===== src/rtl/morse_pkg.sv =====
// Shared definitions for the Morse digit receiver: FSM encoding, ASCII constants
// and the five-symbol digit decode table.
package morse_pkg;

    localparam logic [1:0] ST_IDLE  = 2'd0;
    localparam logic [1:0] ST_PRESS = 2'd1;
    localparam logic [1:0] ST_GAP   = 2'd2;
    localparam logic [1:0] ST_OVF   = 2'd3;

    localparam logic [7:0] CH_ZERO  = 8'h30;
    localparam logic [7:0] CH_ERR   = 8'h3F;
    localparam logic [7:0] CH_BLANK = 8'h20;

    localparam logic [2:0] SYM_MAX  = 3'd5;

    typedef struct packed {
        logic [7:0] code;
        logic       err;
    } char_dec_t;

    // syms holds dash=1 / dot=0 with the first symbol in bit 4.
    function automatic char_dec_t decode_char(input logic [4:0] syms, input logic [2:0] cnt);
        char_dec_t res;
        res.code = CH_ERR;
        res.err  = 1'b1;
        if (cnt == SYM_MAX) begin
            res.err = 1'b0;
            case (syms)
                5'b11111: res.code = CH_ZERO;
                5'b01111: res.code = CH_ZERO + 8'd1;
                5'b00111: res.code = CH_ZERO + 8'd2;
                5'b00011: res.code = CH_ZERO + 8'd3;
                5'b00001: res.code = CH_ZERO + 8'd4;
                5'b00000: res.code = CH_ZERO + 8'd5;
                5'b10000: res.code = CH_ZERO + 8'd6;
                5'b11000: res.code = CH_ZERO + 8'd7;
                5'b11100: res.code = CH_ZERO + 8'd8;
                5'b11110: res.code = CH_ZERO + 8'd9;
                default: begin
                    res.code = CH_ERR;
                    res.err  = 1'b1;
                end
            endcase
        end
        return res;
    endfunction

endpackage


===== src/rtl/key_debounce.sv =====
// Two-flop synchronizer plus tick-based debounce for the raw key level.
// level_o follows the synchronized key only after DEBOUNCE_MS consecutive mismatching ticks.
module key_debounce #(
    parameter int DEBOUNCE_MS = 10
) (
    input  logic clk,
    input  logic rst_n,
    input  logic tick_i,
    input  logic key_i,
    output logic level_o
);

    localparam int CW = $clog2(DEBOUNCE_MS + 1);
    localparam logic [CW-1:0] CNT_LAST = CW'(DEBOUNCE_MS - 1);

    logic [1:0]    sync_q;
    logic [CW-1:0] cnt_q, cnt_d;
    logic          level_q, level_d;
    logic          key_s;

    assign key_s   = sync_q[1];
    assign level_o = level_q;

    always_comb begin
        cnt_d   = cnt_q;
        level_d = level_q;
        if (key_s == level_q) begin
            cnt_d = '0;
        end else if (tick_i) begin
            if (cnt_q == CNT_LAST) begin
                level_d = key_s;
                cnt_d   = '0;
            end else begin
                cnt_d = cnt_q + 1'b1;
            end
        end
    end

    always_ff @(posedge clk or negedge rst_n) begin
        if (!rst_n) begin
            sync_q  <= 2'b11;
            cnt_q   <= '0;
            level_q <= 1'b1;
        end else begin
            sync_q  <= {sync_q[0], key_i};
            cnt_q   <= cnt_d;
            level_q <= level_d;
        end
    end

endmodule


===== src/rtl/morse_rx_ctrl.sv =====
// Morse digit receiver: classifies debounced key presses as dot/dash and decodes
// five-symbol groups into ASCII digits, keeping a three-character display history.
//
//   state    | meaning
//   ---------+-------------------------------------------------------------
//   ST_IDLE  | key released, no character in progress, no timeout
//   ST_PRESS | key held, press length being measured
//   ST_GAP   | key released after a symbol, waiting for end-of-character
//   ST_OVF   | more than five symbols, waiting for quiet to emit '?'
module morse_rx_ctrl
    import morse_pkg::*;
#(
    parameter int DEBOUNCE_MS = 10,
    parameter int DOT_MAX_MS  = 300,
    parameter int GAP_MS      = 1000
) (
    input  logic        clk,
    input  logic        rst_n,
    input  logic        tick_1ms,
    input  logic        key,
    output logic        sym_valid,
    output logic        sym_long,
    output logic        char_valid,
    output logic [7:0]  char_code,
    output logic        char_err,
    output logic [23:0] disp_buf
);

    localparam int PW = $clog2(DOT_MAX_MS + 1);
    localparam int GW = $clog2(GAP_MS + 1);
    localparam logic [PW-1:0] PRESS_SAT = PW'(DOT_MAX_MS);
    localparam logic [GW-1:0] GAP_SAT   = GW'(GAP_MS);

    logic [1:0] rst_sync_q;
    logic       rst_sync_n;

    // Assert asynchronously, release two clocks after rst_n rises.
    always_ff @(posedge clk or negedge rst_n) begin
        if (!rst_n) begin
            rst_sync_q <= 2'b00;
        end else begin
            rst_sync_q <= {rst_sync_q[0], 1'b1};
        end
    end
    assign rst_sync_n = rst_sync_q[1];

    logic deb_level;
    logic key_pressed;

    key_debounce #(
        .DEBOUNCE_MS(DEBOUNCE_MS)
    ) u_debounce (
        .clk    (clk),
        .rst_n  (rst_sync_n),
        .tick_i (tick_1ms),
        .key_i  (key),
        .level_o(deb_level)
    );

    assign key_pressed = ~deb_level;

    logic [1:0]    state_q, state_d;
    logic [PW-1:0] press_cnt_q, press_cnt_d;
    logic [GW-1:0] gap_cnt_q, gap_cnt_d;
    logic [4:0]    sym_q, sym_d;
    logic [2:0]    sym_cnt_q, sym_cnt_d;
    logic          sym_valid_q, sym_valid_d;
    logic          sym_long_q, sym_long_d;
    logic          char_valid_q, char_valid_d;
    logic [7:0]    char_code_q, char_code_d;
    logic          char_err_q, char_err_d;
    logic [23:0]   disp_q, disp_d;

    char_dec_t     dec;
    logic          emit;
    logic [7:0]    emit_code;
    logic          emit_err;

    always_comb begin
        state_d      = state_q;
        press_cnt_d  = press_cnt_q;
        gap_cnt_d    = gap_cnt_q;
        sym_d        = sym_q;
        sym_cnt_d    = sym_cnt_q;
        sym_valid_d  = 1'b0;
        sym_long_d   = sym_long_q;
        char_valid_d = 1'b0;
        char_code_d  = char_code_q;
        char_err_d   = char_err_q;
        disp_d       = disp_q;
        dec          = decode_char(sym_q, sym_cnt_q);
        emit         = 1'b0;
        emit_code    = CH_ERR;
        emit_err     = 1'b1;

        case (state_q)
            ST_IDLE: begin
                if (key_pressed) begin
                    state_d     = ST_PRESS;
                    press_cnt_d = '0;
                end
            end
            ST_PRESS: begin
                if (!key_pressed) begin
                    sym_valid_d = 1'b1;
                    sym_long_d  = (press_cnt_q >= PRESS_SAT);
                    gap_cnt_d   = '0;
                    if (sym_cnt_q == SYM_MAX) begin
                        state_d = ST_OVF;
                    end else begin
                        sym_d     = {sym_q[3:0], sym_long_d};
                        sym_cnt_d = sym_cnt_q + 3'd1;
                        state_d   = ST_GAP;
                    end
                end else if (tick_1ms && press_cnt_q != PRESS_SAT) begin
                    press_cnt_d = press_cnt_q + 1'b1;
                end
            end
            ST_GAP: begin
                if (key_pressed) begin
                    state_d     = ST_PRESS;
                    press_cnt_d = '0;
                end else if (tick_1ms && gap_cnt_q != GAP_SAT) begin
                    gap_cnt_d = gap_cnt_q + 1'b1;
                    if (gap_cnt_d == GAP_SAT) begin
                        emit      = 1'b1;
                        emit_code = dec.code;
                        emit_err  = dec.err;
                    end
                end
            end
            ST_OVF: begin
                // Presses are swallowed but restart the quiet period.
                if (key_pressed) begin
                    gap_cnt_d = '0;
                end else if (tick_1ms && gap_cnt_q != GAP_SAT) begin
                    gap_cnt_d = gap_cnt_q + 1'b1;
                    if (gap_cnt_d == GAP_SAT) begin
                        emit = 1'b1;
                    end
                end
            end
            default: begin
                state_d = ST_IDLE;
            end
        endcase

        if (emit) begin
            char_valid_d = 1'b1;
            char_code_d  = emit_code;
            char_err_d   = emit_err;
            disp_d       = {disp_q[15:0], emit_code};
            sym_d        = '0;
            sym_cnt_d    = '0;
            state_d      = ST_IDLE;
        end
    end

    always_ff @(posedge clk or negedge rst_sync_n) begin
        if (!rst_sync_n) begin
            state_q      <= ST_IDLE;
            press_cnt_q  <= '0;
            gap_cnt_q    <= '0;
            sym_q        <= '0;
            sym_cnt_q    <= '0;
            sym_valid_q  <= 1'b0;
            sym_long_q   <= 1'b0;
            char_valid_q <= 1'b0;
            char_code_q  <= CH_BLANK;
            char_err_q   <= 1'b0;
            disp_q       <= {CH_BLANK, CH_BLANK, CH_BLANK};
        end else begin
            state_q      <= state_d;
            press_cnt_q  <= press_cnt_d;
            gap_cnt_q    <= gap_cnt_d;
            sym_q        <= sym_d;
            sym_cnt_q    <= sym_cnt_d;
            sym_valid_q  <= sym_valid_d;
            sym_long_q   <= sym_long_d;
            char_valid_q <= char_valid_d;
            char_code_q  <= char_code_d;
            char_err_q   <= char_err_d;
            disp_q       <= disp_d;
        end
    end

    assign sym_valid  = sym_valid_q;
    assign sym_long   = sym_long_q;
    assign char_valid = char_valid_q;
    assign char_code  = char_code_q;
    assign char_err   = char_err_q;
    assign disp_buf   = disp_q;

endmodule


===== config.mk =====
export PLATFORM = asap7
export DESIGN_NAME = morse_rx_ctrl
export DESIGN_NICKNAME = d
export VERILOG_FILES = /design/src/rtl/morse_pkg.sv /design/src/rtl/key_debounce.sv /design/src/rtl/morse_rx_ctrl.sv
export SDC_FILE = /design/constraint.sdc
export NUM_CORES = 1
export LEC_CHECK = 0
export BUFFER_PORTS_ARGS = -buffer_cell BUFx2_ASAP7_75t_R
export CAP_MARGIN = 20
export CELL_PAD_IN_SITES_DETAIL_PLACEMENT = 1
export CELL_PAD_IN_SITES_GLOBAL_PLACEMENT = 1
export CORE_MARGIN = 0.5
export CORE_UTILIZATION = 51
export CORNER = BC
export DETAILED_ROUTE_END_ITERATION = 8
export PLACE_DENSITY = 0.89
export SLEW_MARGIN = 20
export SYNTH_ARGS = -nofsm -noshare
export SYNTH_HDL_FRONTEND = slang
export SYNTH_SLANG_ARGS = --single-unit

===== constraint.sdc =====
# times in ps, capacitances in fF
create_clock -name clk -period 515 [get_ports clk]
set_input_delay 51.5 -clock clk [delete_from_list [all_inputs] [get_ports clk]]
set_output_delay 51.5 -clock clk [all_outputs]
set_load 0.5 [all_outputs]

---- Yosys cells after proc, flatten, opt, wreduce, memory -nomap -nowiden ----
Cells that the tools add are included.
storage, ports and cells
  register bits ........................... 74
  bits of input ports ..................... 4
  output and inout port bits .............. 36
  word-level logic and storage cells ...... 109
cells by class
  $add $sub $neg .......................... 4
  order comparisons ....................... 1
  eq/ne operators ......................... 26
  multiplexer cells ....................... 43
  bitwise gates (word level) .............. 1
  reduce and logical (&&, ||, !) cells .... 19
operators by type and width
  cell                   count
  $mux 10                4
  $pmux 4 s10            1
  $mux 9                 4
  $mux 8                 4
  $pmux 10 s3            1
  $eq 5x5->1 const B     5
  $mux 5                 4
  $pmux 9 s2             1
  $mux 1                 13
  $mux 3                 4
  $mux 4                 3
  $reduce_and 3->1       4
  $add 10x1->10 const B  1
  $eq 10x10->1 const B   1
  $ne 10x10->1 const B   1
  $reduce_or 10->1       1
  $add 9x1->9 const B    1
  $ge 9x9->1 const B     1
  $ne 9x9->1 const B     1
  $ne 2x2->1 const B     4
  $reduce_bool 2->1      4
  $mux 2                 3
  $reduce_bool 3->1      2
  $eq 5x1->1 const B     1
  21 further kinds       25

---- Longest topological paths before layout ----
Gate-level depths: netlist (run 1).
  depth after elaboration ................. 8
  gate-level depth with buffers ........... 8
  mapped depth without buffers ............ 6

---- Hierarchy ----
A second synthesis (run 1) with hierarchy kept.
unflattened totals
  cells, all modules ...................... 342
  area total of the unflattened synthesis .. 46.962 µm²
modules (own cells, without submodules)
  module         times used  cells an instance  area each (µm²)  sequential area each (µm²)
  morse_rx_ctrl  1           309                42.092           18.954
  key_debounce   1           33                 4.870            2.654

---- Worst setup path after synthesis (run 1) ----
No wires, ideal clock.
  path type ............................... reg2reg
  from .................................... register gap_cnt_q[1]
  to ...................................... register sym_q[1]
  setup time .............................. 15.3 ps
  data arrival time ....................... 212.0 ps
  setup slack ............................. 287.7 ps
  stages on the path, launching flop included .. 8
  path buffers ............................ 1
  clock period less this slack ............ 227.3 ps
  cell sequence ........................... DFFASRHQNx1 > OR5x1 > XNOR2x1 > OR5x1 > BUFx6f > AND2x4 > OR3x1 > OAI21x1
on the way
  cells in the longest elaborated chain, start to end .. 8
  elaborated cells between the ends (all ways) .. 13
  those cells by class .................... 1 x add/sub; 3 x eq/ne; 5 x mux; 4 x reduce/logical
ends and longest elaborated chain
  item                                                                     RTL line                                    RTL
  start: declaration                                                       morse_rx_ctrl.sv:64                         logic [GW-1:0] gap_cnt_q, gap_cnt_d;
  start signal: assignment                                                 morse_rx_ctrl.sv:175                        gap_cnt_q <= gap_cnt_d;
  $add 10x1->10                                                            morse_rx_ctrl.sv:124, morse_rx_ctrl.sv:137
  $eq 10x10->1                                                             morse_rx_ctrl.sv:125, morse_rx_ctrl.sv:138
  $mux 1                                                                   morse_rx_ctrl.sv:125, morse_rx_ctrl.sv:138
  $mux 1 *                                                                 morse_rx_ctrl.sv:123                        end else if (tick_1ms && gap_cnt_q != GAP_SAT) begin
  $mux 1 *                                                                 morse_rx_ctrl.sv:120                        if (key_pressed) begin
  $mux 1 *                                                                 --
  $ne 2x2->1 (no source line) / $reduce_bool 2->1 (equally long branches)  --
  $reduce_and 3->1 (no source line)                                        --
  end signal: assignment                                                   morse_rx_ctrl.sv:176                        sym_q <= sym_d;
  end: declaration                                                         morse_rx_ctrl.sv:65                         logic [4:0] sym_q, sym_d;
Mark *: on every way between the ends. The rest lies on a longest branch, timed or not.
A chain may end at the register's enable or synchronous reset.

---- Final worst setup path (run 1) ----
  from .................................... register gap_cnt_q[0]
  to ...................................... register sym_q[1]
Same word-level chain as after synthesis.

==> flow_metrics.tcl, run 1 <==
set metrics [dict create \
    result_of_the_run "finished, final reports clean" \
    dp_cells 473 \
    die_w_um 10.6 \
    r2r_path_end "sym_q[1]" \
    die_height_um 10.6 \
    clk_pin_slew_worst_paths_ps 23 \
    effective_utilization_at_floorplan_pct 51.8 \
    cts.path.max_buffers 2 \
    critPathMaxFanout 36 \
    power.total_mw 0.369 \
    ctsHoldBuffers 1 \
    gates_resized_cts_repair 0 \
    critPathSlowestCell "DFFASRHQNx1_ASAP7_75t_R" \
    timing.final.max_slew_violations 0 \
    ys_types 36 \
    total_leakage_power_nw 25.1 \
    layout_worst_path_cycle_share_pct 53.0 \
    yosys-top-cells-area "DFFASRHQNx1_ASAP7_75t_R (46%), OA21x2_ASAP7_75t_R (5.5%), INVx1_ASAP7_75t_R (4.9%)" \
    drc 0 \
    cts.sink_count 57 \
    grt_first_pass_wirelength_mm 1.33 \
    synth_cells 339 \
    regToRegSetupSlack_ps 242 \
    numCtsBuffers 9 \
    total_die_area_sq_um 111 \
    final_layout_size_suffix_gt1_share_pct 28.6 \
    antenna_violating_nets_post_route 0 \
    start_kind "register" \
    critPathTopFamily "simple AND/OR/NAND/NOR gates" \
    max_freq_mhz 3660 \
    vias 3068 \
    ys_seq_area_share_pct 46.4 \
    hpwl_um 571 \
    yosys.area.top_type "DFFASRHQNx1_ASAP7_75t_R" \
    h-tree-depth 3 \
    clock_tree.root_cell "BUFx2_ASAP7_75t_R" \
    yosys_warnings 1 \
    critical_path_class "register to register" \
    area_growth_pct 13.8 \
    globalRouteOverflowTotal 0 \
    post_dp_cell_area_sq_um 50.9 \
    dominantRegCellSynth "DFFASRHQNx1_ASAP7_75t_R" \
    finalWeightedCongestion 0.548 \
    hold_class "primary input to async pin" \
    critPathArrivalTime_ps 304 \
    number_of_global_route_vias_before_repair 2903 \
    setup_repair_after_global_routing_missed_its_margin "no" \
    detail_route.wirelength_um 797 \
    drv.max_cap_violation_count 0 \
    drtPass1Iterations 4 \
    min_period_ps 273 \
    total_power_density_per_cell_area_nw_per_um2 6970 \
    nNetsFinal 422 \
    worst_pin_slew_ps 89.6 \
    post_cts_setup_buffers 0 \
    layout.cells.most_common_list "TIEHIx1_ASAP7_75t_R (62), DFFASRHQNx1_ASAP7_75t_R (57), INVx1_ASAP7_75t_R (52), BUFx2_ASAP7_75t_R (40), OA21x2_ASAP7_75t_R (25)" \
    netlist.area_leader.share_pct 46.4 \
    post-route-worst-setup-slack_ps 242 \
    synthesis.area_sq_um 46.5 \
    grt_usage_pct 9.38 \
    finalNonFillerCells 493 \
    insertedDiodeCount 0 \
    postSynthAreaPerCell_sq_um 0.137 \
    row_count 35 \
    core_box_area_sq_um 89.8 \
    critPathCaptureType "register" \
    pre_cts_ws_ps 234 \
    final_cell_area_sq_um 53.0 \
    worst-path-buf-inv 1 \
    final_hold_viol_count 0 \
    worst_r2r_start "gap_cnt_q[0]" \
    detail_route.vias_per_cell 6.22 \
    worst_setup_sp "gap_cnt_q[0]" \
    max_slew_margin_pct 72.0 \
    io_pins 40 \
    clk-insertion-delay-late_ps 46 \
    crit_chain "OR5x1 -> XNOR2x1 -> OR5x1 -> BUFx3 -> AND2x4 -> OR3x1 -> OAI21x1" \
    cts_tree "done" \
    wire_per_inst_um 1.62 \
    mostFrequentLayoutCell "TIEHIx1_ASAP7_75t_R" \
    fin_setup_tns_ps 0 \
    required_ps 546 \
    vdd.ir_drop.worst_mv 1.78 \
    setup-violations-final 0 \
    ys_seq_elements 57 \
    timing.critical_path.slowest_cell_delay_ps 58 \
    r2r.worst_path.cells 7 \
    finClkSkew_ps 3.75 \
    grt_start_max_net_pins 38 \
    path_common_cell "OR5x1_ASAP7_75t_R" \
    detailedRoute.firstIterationViolations 116 \
    placement.io_buffers 27 \
    synthArstFlopShare_pct 100 \
]
[layout make-up]
cell class,count,area [sq um]
well taps,70,2.04
fillers,671,36.8
repair buffers,33,2.70
flip-flops and latches,57,21.6
inverters,52,2.27
tie cells,70,3.06
multi-input cells,195,19.8
clock inverters,3,0.262
clock buffers,13,1.27
[through the flow]
step | util (%) | hold slack, ps
finish | 59.0 | 7.07
global route | 59.0 | 2.72
CTS | 58.5 | 0.715
detailed placement | 56.7 | 31.8
global placement | 56.7 | 31.5
floorplan | - | 30.8
[Yosys cell counts, types with 4 or more instances]
cell	n
OR2x2_ASAP7_75t_R	8
OR3x1_ASAP7_75t_R	16
XNOR2x2_ASAP7_75t_R	5
AND2x2_ASAP7_75t_R	15
INVx1_ASAP7_75t_R	52
DFFASRHQNx1_ASAP7_75t_R	57
OR5x1_ASAP7_75t_R	5
OA21x2_ASAP7_75t_R	25
BUFx2_ASAP7_75t_R	28
AND3x1_ASAP7_75t_R	14
NOR2x1_ASAP7_75t_R	14
AO21x1_ASAP7_75t_R	17
OA211x2_ASAP7_75t_R	9
NAND2x1_ASAP7_75t_R	23
OR4x1_ASAP7_75t_R	7
XOR2x2_ASAP7_75t_R	4
OAI21x1_ASAP7_75t_R	14
[kinds of logic after synthesis]
| kind of cell | count (synthesis) | share of synthesized area, % |
|---|---|---|
| other | 2 | 0.188 |
| AOI/OAI and AO/OA | 76 | 17.4 |
| and+or+nand+nor | 109 | 21.6 |
| DFF | 57 | 46.4 |
| xor gates and xnor gates | 10 | 3.48 |
| buffers and inverters | 85 | 10.9 |
[flip-flops by register name, indices dropped and copies added, names as in the netlist]
name / flops
press_cnt_q: 9
state_q: 2
sym_q: 5
char_code: 4
disp_buf: 11
sym_long: 1
rst_sync_q: 2
sym_cnt_q: 3
gap_cnt_q: 10
char_err: 1
u_debounce.level_o: 1
char_valid: 1
u_debounce.sync_q: 2
sym_valid: 1
u_debounce.cnt_q: 4
[power breakdown]
group | leakage [nW] | switching [mW] | internal (mW)
clock | 1.13 | 0.0656 | 0.0579
sequential | 6.24 | 0.0255 | 0.138
combinational | 17.8 | 0.0399 | 0.0428
[routing by layer]
metal / global-route usage (%) / routed length, um / vias to the layer above
M7: 0 / 0 / -
M6: 0 / 0 / 0
M5: 3.64 / 25 / 0
M4: 2.78 / 59 / 36
M3: 19.0 / 423 / 130
M2: 20.6 / 288 / 1718
M1: - / - / 1184
[worst max path at each step]
stage | slack (ps) | cells past startpoint | end
CTS | 241 | 7 | sym_q[1]
global placement | 237 | 8 | sym_q[0]
detailed placement | 234 | 8 | sym_q[0]
global route | 235 | 7 | sym_q[0]
finish | 242 | 7 | sym_q[1]
floorplan | 288 | 7 | sym_q[1]
(Power assumes the default switching activity.)
==> inputs of run 2 (changes only) <==
--- a/config.mk
+++ b/config.mk
@@ -10,10 +10,10 @@
 export CELL_PAD_IN_SITES_DETAIL_PLACEMENT = 1
 export CELL_PAD_IN_SITES_GLOBAL_PLACEMENT = 1
 export CORE_MARGIN = 0.5
-export CORE_UTILIZATION = 51
+export CORE_UTILIZATION = 47
 export CORNER = BC
 export DETAILED_ROUTE_END_ITERATION = 8
-export PLACE_DENSITY = 0.89
+export PLACE_DENSITY = 0.83
 export SLEW_MARGIN = 20
 export SYNTH_ARGS = -nofsm -noshare
 export SYNTH_HDL_FRONTEND = slang
==> constraint.sdc (replaced) <==
# times in ps, capacitances in fF
create_clock -name clk -period 290 [get_ports clk]
set_input_delay 29 -clock clk [delete_from_list [all_inputs] [get_ports clk]]
set_output_delay 29 -clock clk [all_outputs]
set_load 0.5 [all_outputs]
==> flow_metrics.tcl, run 2 (same netlist as run 1, synthesis figures left out) <==
set metrics [dict create \
    post_cts_setup_buffers 0 \
    worst_r2r_start "gap_cnt_q[1]" \
    worst-path-buf-inv 1 \
    max_freq_mhz 3880 \
    hpwl_um 595 \
    final_hold_viol_count 0 \
    critPathSlowestCell "DFFASRHQNx1_ASAP7_75t_R" \
    critPathCaptureType "register" \
    detail_route.wirelength_um 797 \
    die_w_um 11.0 \
    final_cell_area_sq_um 52.9 \
    insertedDiodeCount 0 \
    mostFrequentLayoutCell "TIEHIx1_ASAP7_75t_R" \
    regToRegSetupSlack_ps 32 \
    start_kind "register" \
    fin_setup_tns_ps 0 \
    total_power_density_per_cell_area_nw_per_um2 11800 \
    critPathTopFamily "simple AND/OR/NAND/NOR gates" \
    wire_per_inst_um 1.60 \
    timing.critical_path.slowest_cell_delay_ps 58 \
    grt_start_max_net_pins 33 \
    layout.cells.most_common_list "TIEHIx1_ASAP7_75t_R (62), DFFASRHQNx1_ASAP7_75t_R (57), INVx1_ASAP7_75t_R (52), BUFx2_ASAP7_75t_R (41), OA21x2_ASAP7_75t_R (25)" \
    grt_first_pass_wirelength_mm 1.36 \
    placement.io_buffers 27 \
    hold_path_depth 3 \
    post_dp_cell_area_sq_um 51.2 \
    grt_usage_pct 8.59 \
    die_height_um 11.0 \
    power.total_mw 0.624 \
    clk-insertion-delay-late_ps 47 \
    timing.final.max_slew_violations 0 \
    finClkSkew_ps 4.81 \
    end_point_of_the_worst_hold_path "u_debounce.sync_q[0]" \
    area_growth_pct 13.6 \
    setup-violations-final 0 \
    path_common_cell "OR5x1_ASAP7_75t_R" \
    hold_class "primary input to register" \
    numCtsBuffers 9 \
    finalWeightedCongestion 0.506 \
    detailedRoute.firstIterationViolations 72 \
    h-tree-depth 3 \
    number_of_global_route_vias_before_repair 3065 \
    row_count 36 \
    max_slew_margin_pct 59.4 \
    r2r_path_end "char_code[0]" \
    vias 3082 \
    r2r.worst_path.cells 6 \
    largest_register_ffs 11 \
    result_of_the_run "finished, final reports clean" \
    worst_pin_slew_ps 130 \
    clock_tree.root_cell "BUFx2_ASAP7_75t_R" \
    cts_tree "done" \
    antenna_violating_nets_post_route 0 \
    drtPass1Iterations 3 \
    io_pins 40 \
    clk_pin_slew_worst_paths_ps 25 \
    min_period_ps 258 \
    globalRouteOverflowTotal 0 \
    drc 0 \
    worst_setup_sp "gap_cnt_q[1]" \
    total_leakage_power_nw 24.9 \
    final_layout_size_suffix_gt1_share_pct 29.1 \
    core_box_area_sq_um 96.1 \
    worst_hold_startpoint "key" \
    cts.sink_count 57 \
    layout_worst_path_cycle_share_pct 88.9 \
    detail_route.vias_per_cell 6.19 \
    vdd.ir_drop.worst_mv 3.14 \
    crit_chain "OR5x1 -> XNOR2x1 -> OR5x1 -> BUFx3 -> OR4x1 -> OA21x2" \
    setup_repair_after_global_routing_missed_its_margin "no" \
    nNetsFinal 425 \
    cts.path.max_buffers 2 \
    total_die_area_sq_um 120 \
    effective_utilization_at_floorplan_pct 48.5 \
    critPathArrivalTime_ps 301 \
    critPathMaxFanout 19 \
    required_ps 333 \
    drv.max_cap_violation_count 0 \
    critical_path_class "register to register" \
]
-- run 2: final cells by class --
class | count | area [sq um]
Fill cell | 725 | 43.2
Clock inverter | 7 | 0.642
Tap cell | 72 | 2.10
Clock buffer | 9 | 0.656
Sequential cell | 57 | 21.6
Tie cell | 70 | 3.06
Inverter | 52 | 2.27
Multi-Input combinational cell | 195 | 19.8
Timing Repair Buffer | 36 | 2.74
-- run 2: worst reg2reg max path, stage delays in order, from the launching register on --
cell,delay (ps)
DFFASRHQNx1_ASAP7_75t_R,58
OR5x1_ASAP7_75t_R,45
XNOR2x1_ASAP7_75t_R,22
OR5x1_ASAP7_75t_R,50
BUFx3_ASAP7_75t_R,36
OR4x1_ASAP7_75t_R,32
OA21x2_ASAP7_75t_R,13
-- run 2: worst max-delay path by stage --
stage / depth (start not counted) / to / slack, ps
2_1_floorplan: 7 / sym_q[1] / 63
3_3_place_gp: 6 / char_code[0] / 42
3_5_place_dp: 6 / char_code[0] / 37
4_1_cts: 6 / char_code[0] / 33
5_1_grt: 6 / char_code[0] / 24
6_report: 6 / char_code[0] / 32
-- run 2: routing by layer --
| layer | wire [um] | global-route usage (%) | vias up |
|---|---|---|---|
| M4 | 57 | 2.10 | 32 |
| M5 | 23 | 3.24 | 0 |
| M3 | 407 | 17.3 | 117 |
| M2 | 309 | 19.6 | 1743 |
| M1 | - | - | 1190 |
| M7 | 0 | 0 | - |
| M6 | 0 | 0 | 0 |
-- run 2: per-stage QoR --
step	cells	worst slack [ps]	util (%)	hold WS [ps]
after global routing	498	24.3	55.0	0.324
after detailed placement	477	37.4	53.3	22.6
after CTS	498	33.1	55.0	3.10
after global placement	477	42.2	53.3	22.4
final	498	32.3	55.0	3.66
after floorplan	407	62.7	-	12.1
-- run 2: timing repair --
item,4_1_cts,5_1_grt
hold endpoints to repair,3,0
resized for setup,0,0
setup endpoints to repair,0,0
hold buffers,5,0
-- run 2: power breakdown --
group / internal [mW] / switching (mW)
clock network: 0.0585 / 0.130
registers: 0.244 / 0.0449
logic: 0.0755 / 0.0705
==> inputs of run 3 (changes only) <==
--- a/config.mk
+++ b/config.mk
@@ -5,6 +5,7 @@
 export SDC_FILE = /design/constraint.sdc
 export NUM_CORES = 1
 export LEC_CHECK = 0
+export ABC_CLOCK_PERIOD_IN_PS = 290
 export BUFFER_PORTS_ARGS = -buffer_cell BUFx2_ASAP7_75t_R
 export CAP_MARGIN = 20
 export CELL_PAD_IN_SITES_DETAIL_PLACEMENT = 1
@@ -13,6 +14,8 @@
 export CORE_UTILIZATION = 47
 export CORNER = BC
 export DETAILED_ROUTE_END_ITERATION = 8
+export GPL_ROUTABILITY_DRIVEN = 0
+export GPL_TIMING_DRIVEN = 0
 export PLACE_DENSITY = 0.83
 export SLEW_MARGIN = 20
 export SYNTH_ARGS = -nofsm -noshare
==> flow_metrics.tcl, run 3 (same netlist as run 1, synthesis figures left out) <==
set metrics [dict create \
    result_of_the_run "finished, final reports clean" \
    critPathSlowestCell "DFFASRHQNx1_ASAP7_75t_R" \
    drtPass1Iterations 3 \
    required_ps 322 \
    globalRouteOverflowTotal 0 \
    layout.cells.most_common_list "BUFx2_ASAP7_75t_R (69), TIEHIx1_ASAP7_75t_R (62), DFFASRHQNx1_ASAP7_75t_R (57), INVx1_ASAP7_75t_R (51), OA21x2_ASAP7_75t_R (25)" \
    path_depth 7 \
    critical_path_class "register to register" \
    detail_route.wirelength_um 844 \
    min_period_ps 244 \
    hold_class "primary input to register" \
    crit_chain "OR5x1 -> XNOR2x1 -> OR5x1 -> BUFx6f -> NAND2x2 -> AND3x1 -> AO21x2" \
    row_count 36 \
    max_slew_margin_pct 72.1 \
    total_die_area_sq_um 120 \
    hpwl_um 617 \
    critPathMaxFanout 9 \
    critPathArrivalTime_ps 276 \
    layout_worst_path_cycle_share_pct 84.2 \
    antenna_violating_nets_post_route 0 \
    total_power_density_per_cell_area_nw_per_um2 12200 \
    detail_route.vias_per_cell 6.23 \
    fin_setup_tns_ps 0 \
    numCtsBuffers 9 \
    setup-violations-final 0 \
    timing.critical_path.slowest_cell_delay_ps 57 \
    final_layout_size_suffix_gt1_share_pct 33.8 \
    worst-path-buf-inv 1 \
    setup_repair_after_global_routing_missed_its_margin "no" \
    largest_register_ffs 11 \
    placement.io_buffers 26 \
    path_common_cell "OR5x1_ASAP7_75t_R" \
    critPathCaptureType "register" \
    final_hold_viol_count 0 \
    grt_usage_pct 9.14 \
    multi_input_combinational_cell_area_sq_um 19.8 \
    io_pins 40 \
    cts.sink_count 57 \
    h-tree-depth 3 \
    critPathTopFamily "simple AND/OR/NAND/NOR gates" \
    dp_cells 506 \
    start_kind "register" \
    hold_ws_ps 5.48 \
    regToRegSetupSlack_ps 46 \
    pre_cts_ws_ps 52.4 \
    vias 3285 \
    total_leakage_power_nw 28.7 \
    wire_per_inst_um 1.60 \
    clk-insertion-delay-late_ps 45 \
    finClkSkew_ps 3.57 \
    post-route-worst-setup-slack_ps 45.9 \
    number_of_global_route_vias_before_repair 3138 \
    r2r.worst_path.cells 7 \
    worst_setup_sp "gap_cnt_q[0]" \
    detailedRoute.firstIterationViolations 94 \
    finalNonFillerCells 527 \
    timing.final.max_slew_violations 0 \
    clk_pin_slew_worst_paths_ps 23 \
    clock_tree.root_cell "BUFx2_ASAP7_75t_R" \
    drc 0 \
    worst_pin_slew_ps 89.4 \
    insertedDiodeCount 0 \
    r2r_path_end "sym_q[0]" \
    grt_first_pass_wirelength_mm 1.43 \
    timing.critical_path.to "sym_q[0]" \
    mostFrequentLayoutCell "BUFx2_ASAP7_75t_R" \
    cts_tree "done" \
    vdd.ir_drop.worst_mv 3.73 \
    worst_r2r_start "gap_cnt_q[0]" \
    area_growth_pct 20.1 \
    core_box_area_sq_um 96.1 \
    max_freq_mhz 4100 \
    cts.path.max_buffers 2 \
    fillCellCount 722 \
    die_w_um 11.0 \
    final-seq-area_sq_um 21.6 \
    fin_util_pct 58.2 \
    nNetsFinal 454 \
    post_cts_setup_buffers 0 \
    grt_start_max_net_pins 32 \
    die_height_um 11.0 \
    drv.max_cap_violation_count 0 \
    effective_utilization_at_floorplan_pct 48.5 \
]
[run 3: worst min-delay path, cell delays in order]
cell,delay (ps)
BUFx2_ASAP7_75t_R,10
BUFx2_ASAP7_75t_R,12
BUFx2_ASAP7_75t_R,13
[run 3: final cells by class]
| type | count | share of cell area, % |
|---|---|---|
| multi-input combinational | 195 | 35.4 |
| clock buffer | 13 | 2.56 |
| sequential | 57 | 38.7 |
| buffer | 33 | 5.01 |
| clock inverter | 3 | 0.418 |
| timing repair buffer | 32 | 4.62 |
| inverter | 52 | 4.10 |
| tap | 72 | 3.76 |
| tie | 70 | 5.48 |
[run 3: how the worst min path moves through the flow]
stage	end	cells past startpoint	slack (ps)	start
after floorplan	rst_sync_q[0]	0	12	rst_n
after global placement	rst_sync_q[1]	1	22	rst_n
after detailed placement	rst_sync_q[0]	1	22	rst_n
after CTS	u_debounce.sync_q[0]	3	4	key
after global routing	u_debounce.sync_q[0]	3	2	key
final	u_debounce.sync_q[0]	3	5	key
[run 3: layer usage]
metal  share of wire (%)  global-route usage, %  routed length, um  up-vias
M7                     0                      0                  0        -
M6                     0                      0                  0        0
M5                   2.5                   2.76                 21        0
M4                   6.6                   2.83                 56       33
M3                    53                   18.9                446      134
M2                    38                   20.3                320     1870
M1                     -                      -                  -     1248
[run 3: what timing repair did]
action	CTS	global route
hold endpoints to repair	3	0
resized for setup	0	0
hold buffers	5	0
[run 3: power by group]
group	switching, mW	internal (mW)
clock	0.115	0.120
combinational	0.0848	0.0845
sequential	0.0338	0.244
[run 3: stage by stage]
step | area [sq um] | total power [mW]
after floorplan | 49.5 | 0.427
after global placement | 53.5 | 0.446
after detailed placement | 53.8 | 0.451
after CTS | 55.9 | 0.685
after global routing | 55.9 | 0.706
final | 55.9 | 0.683
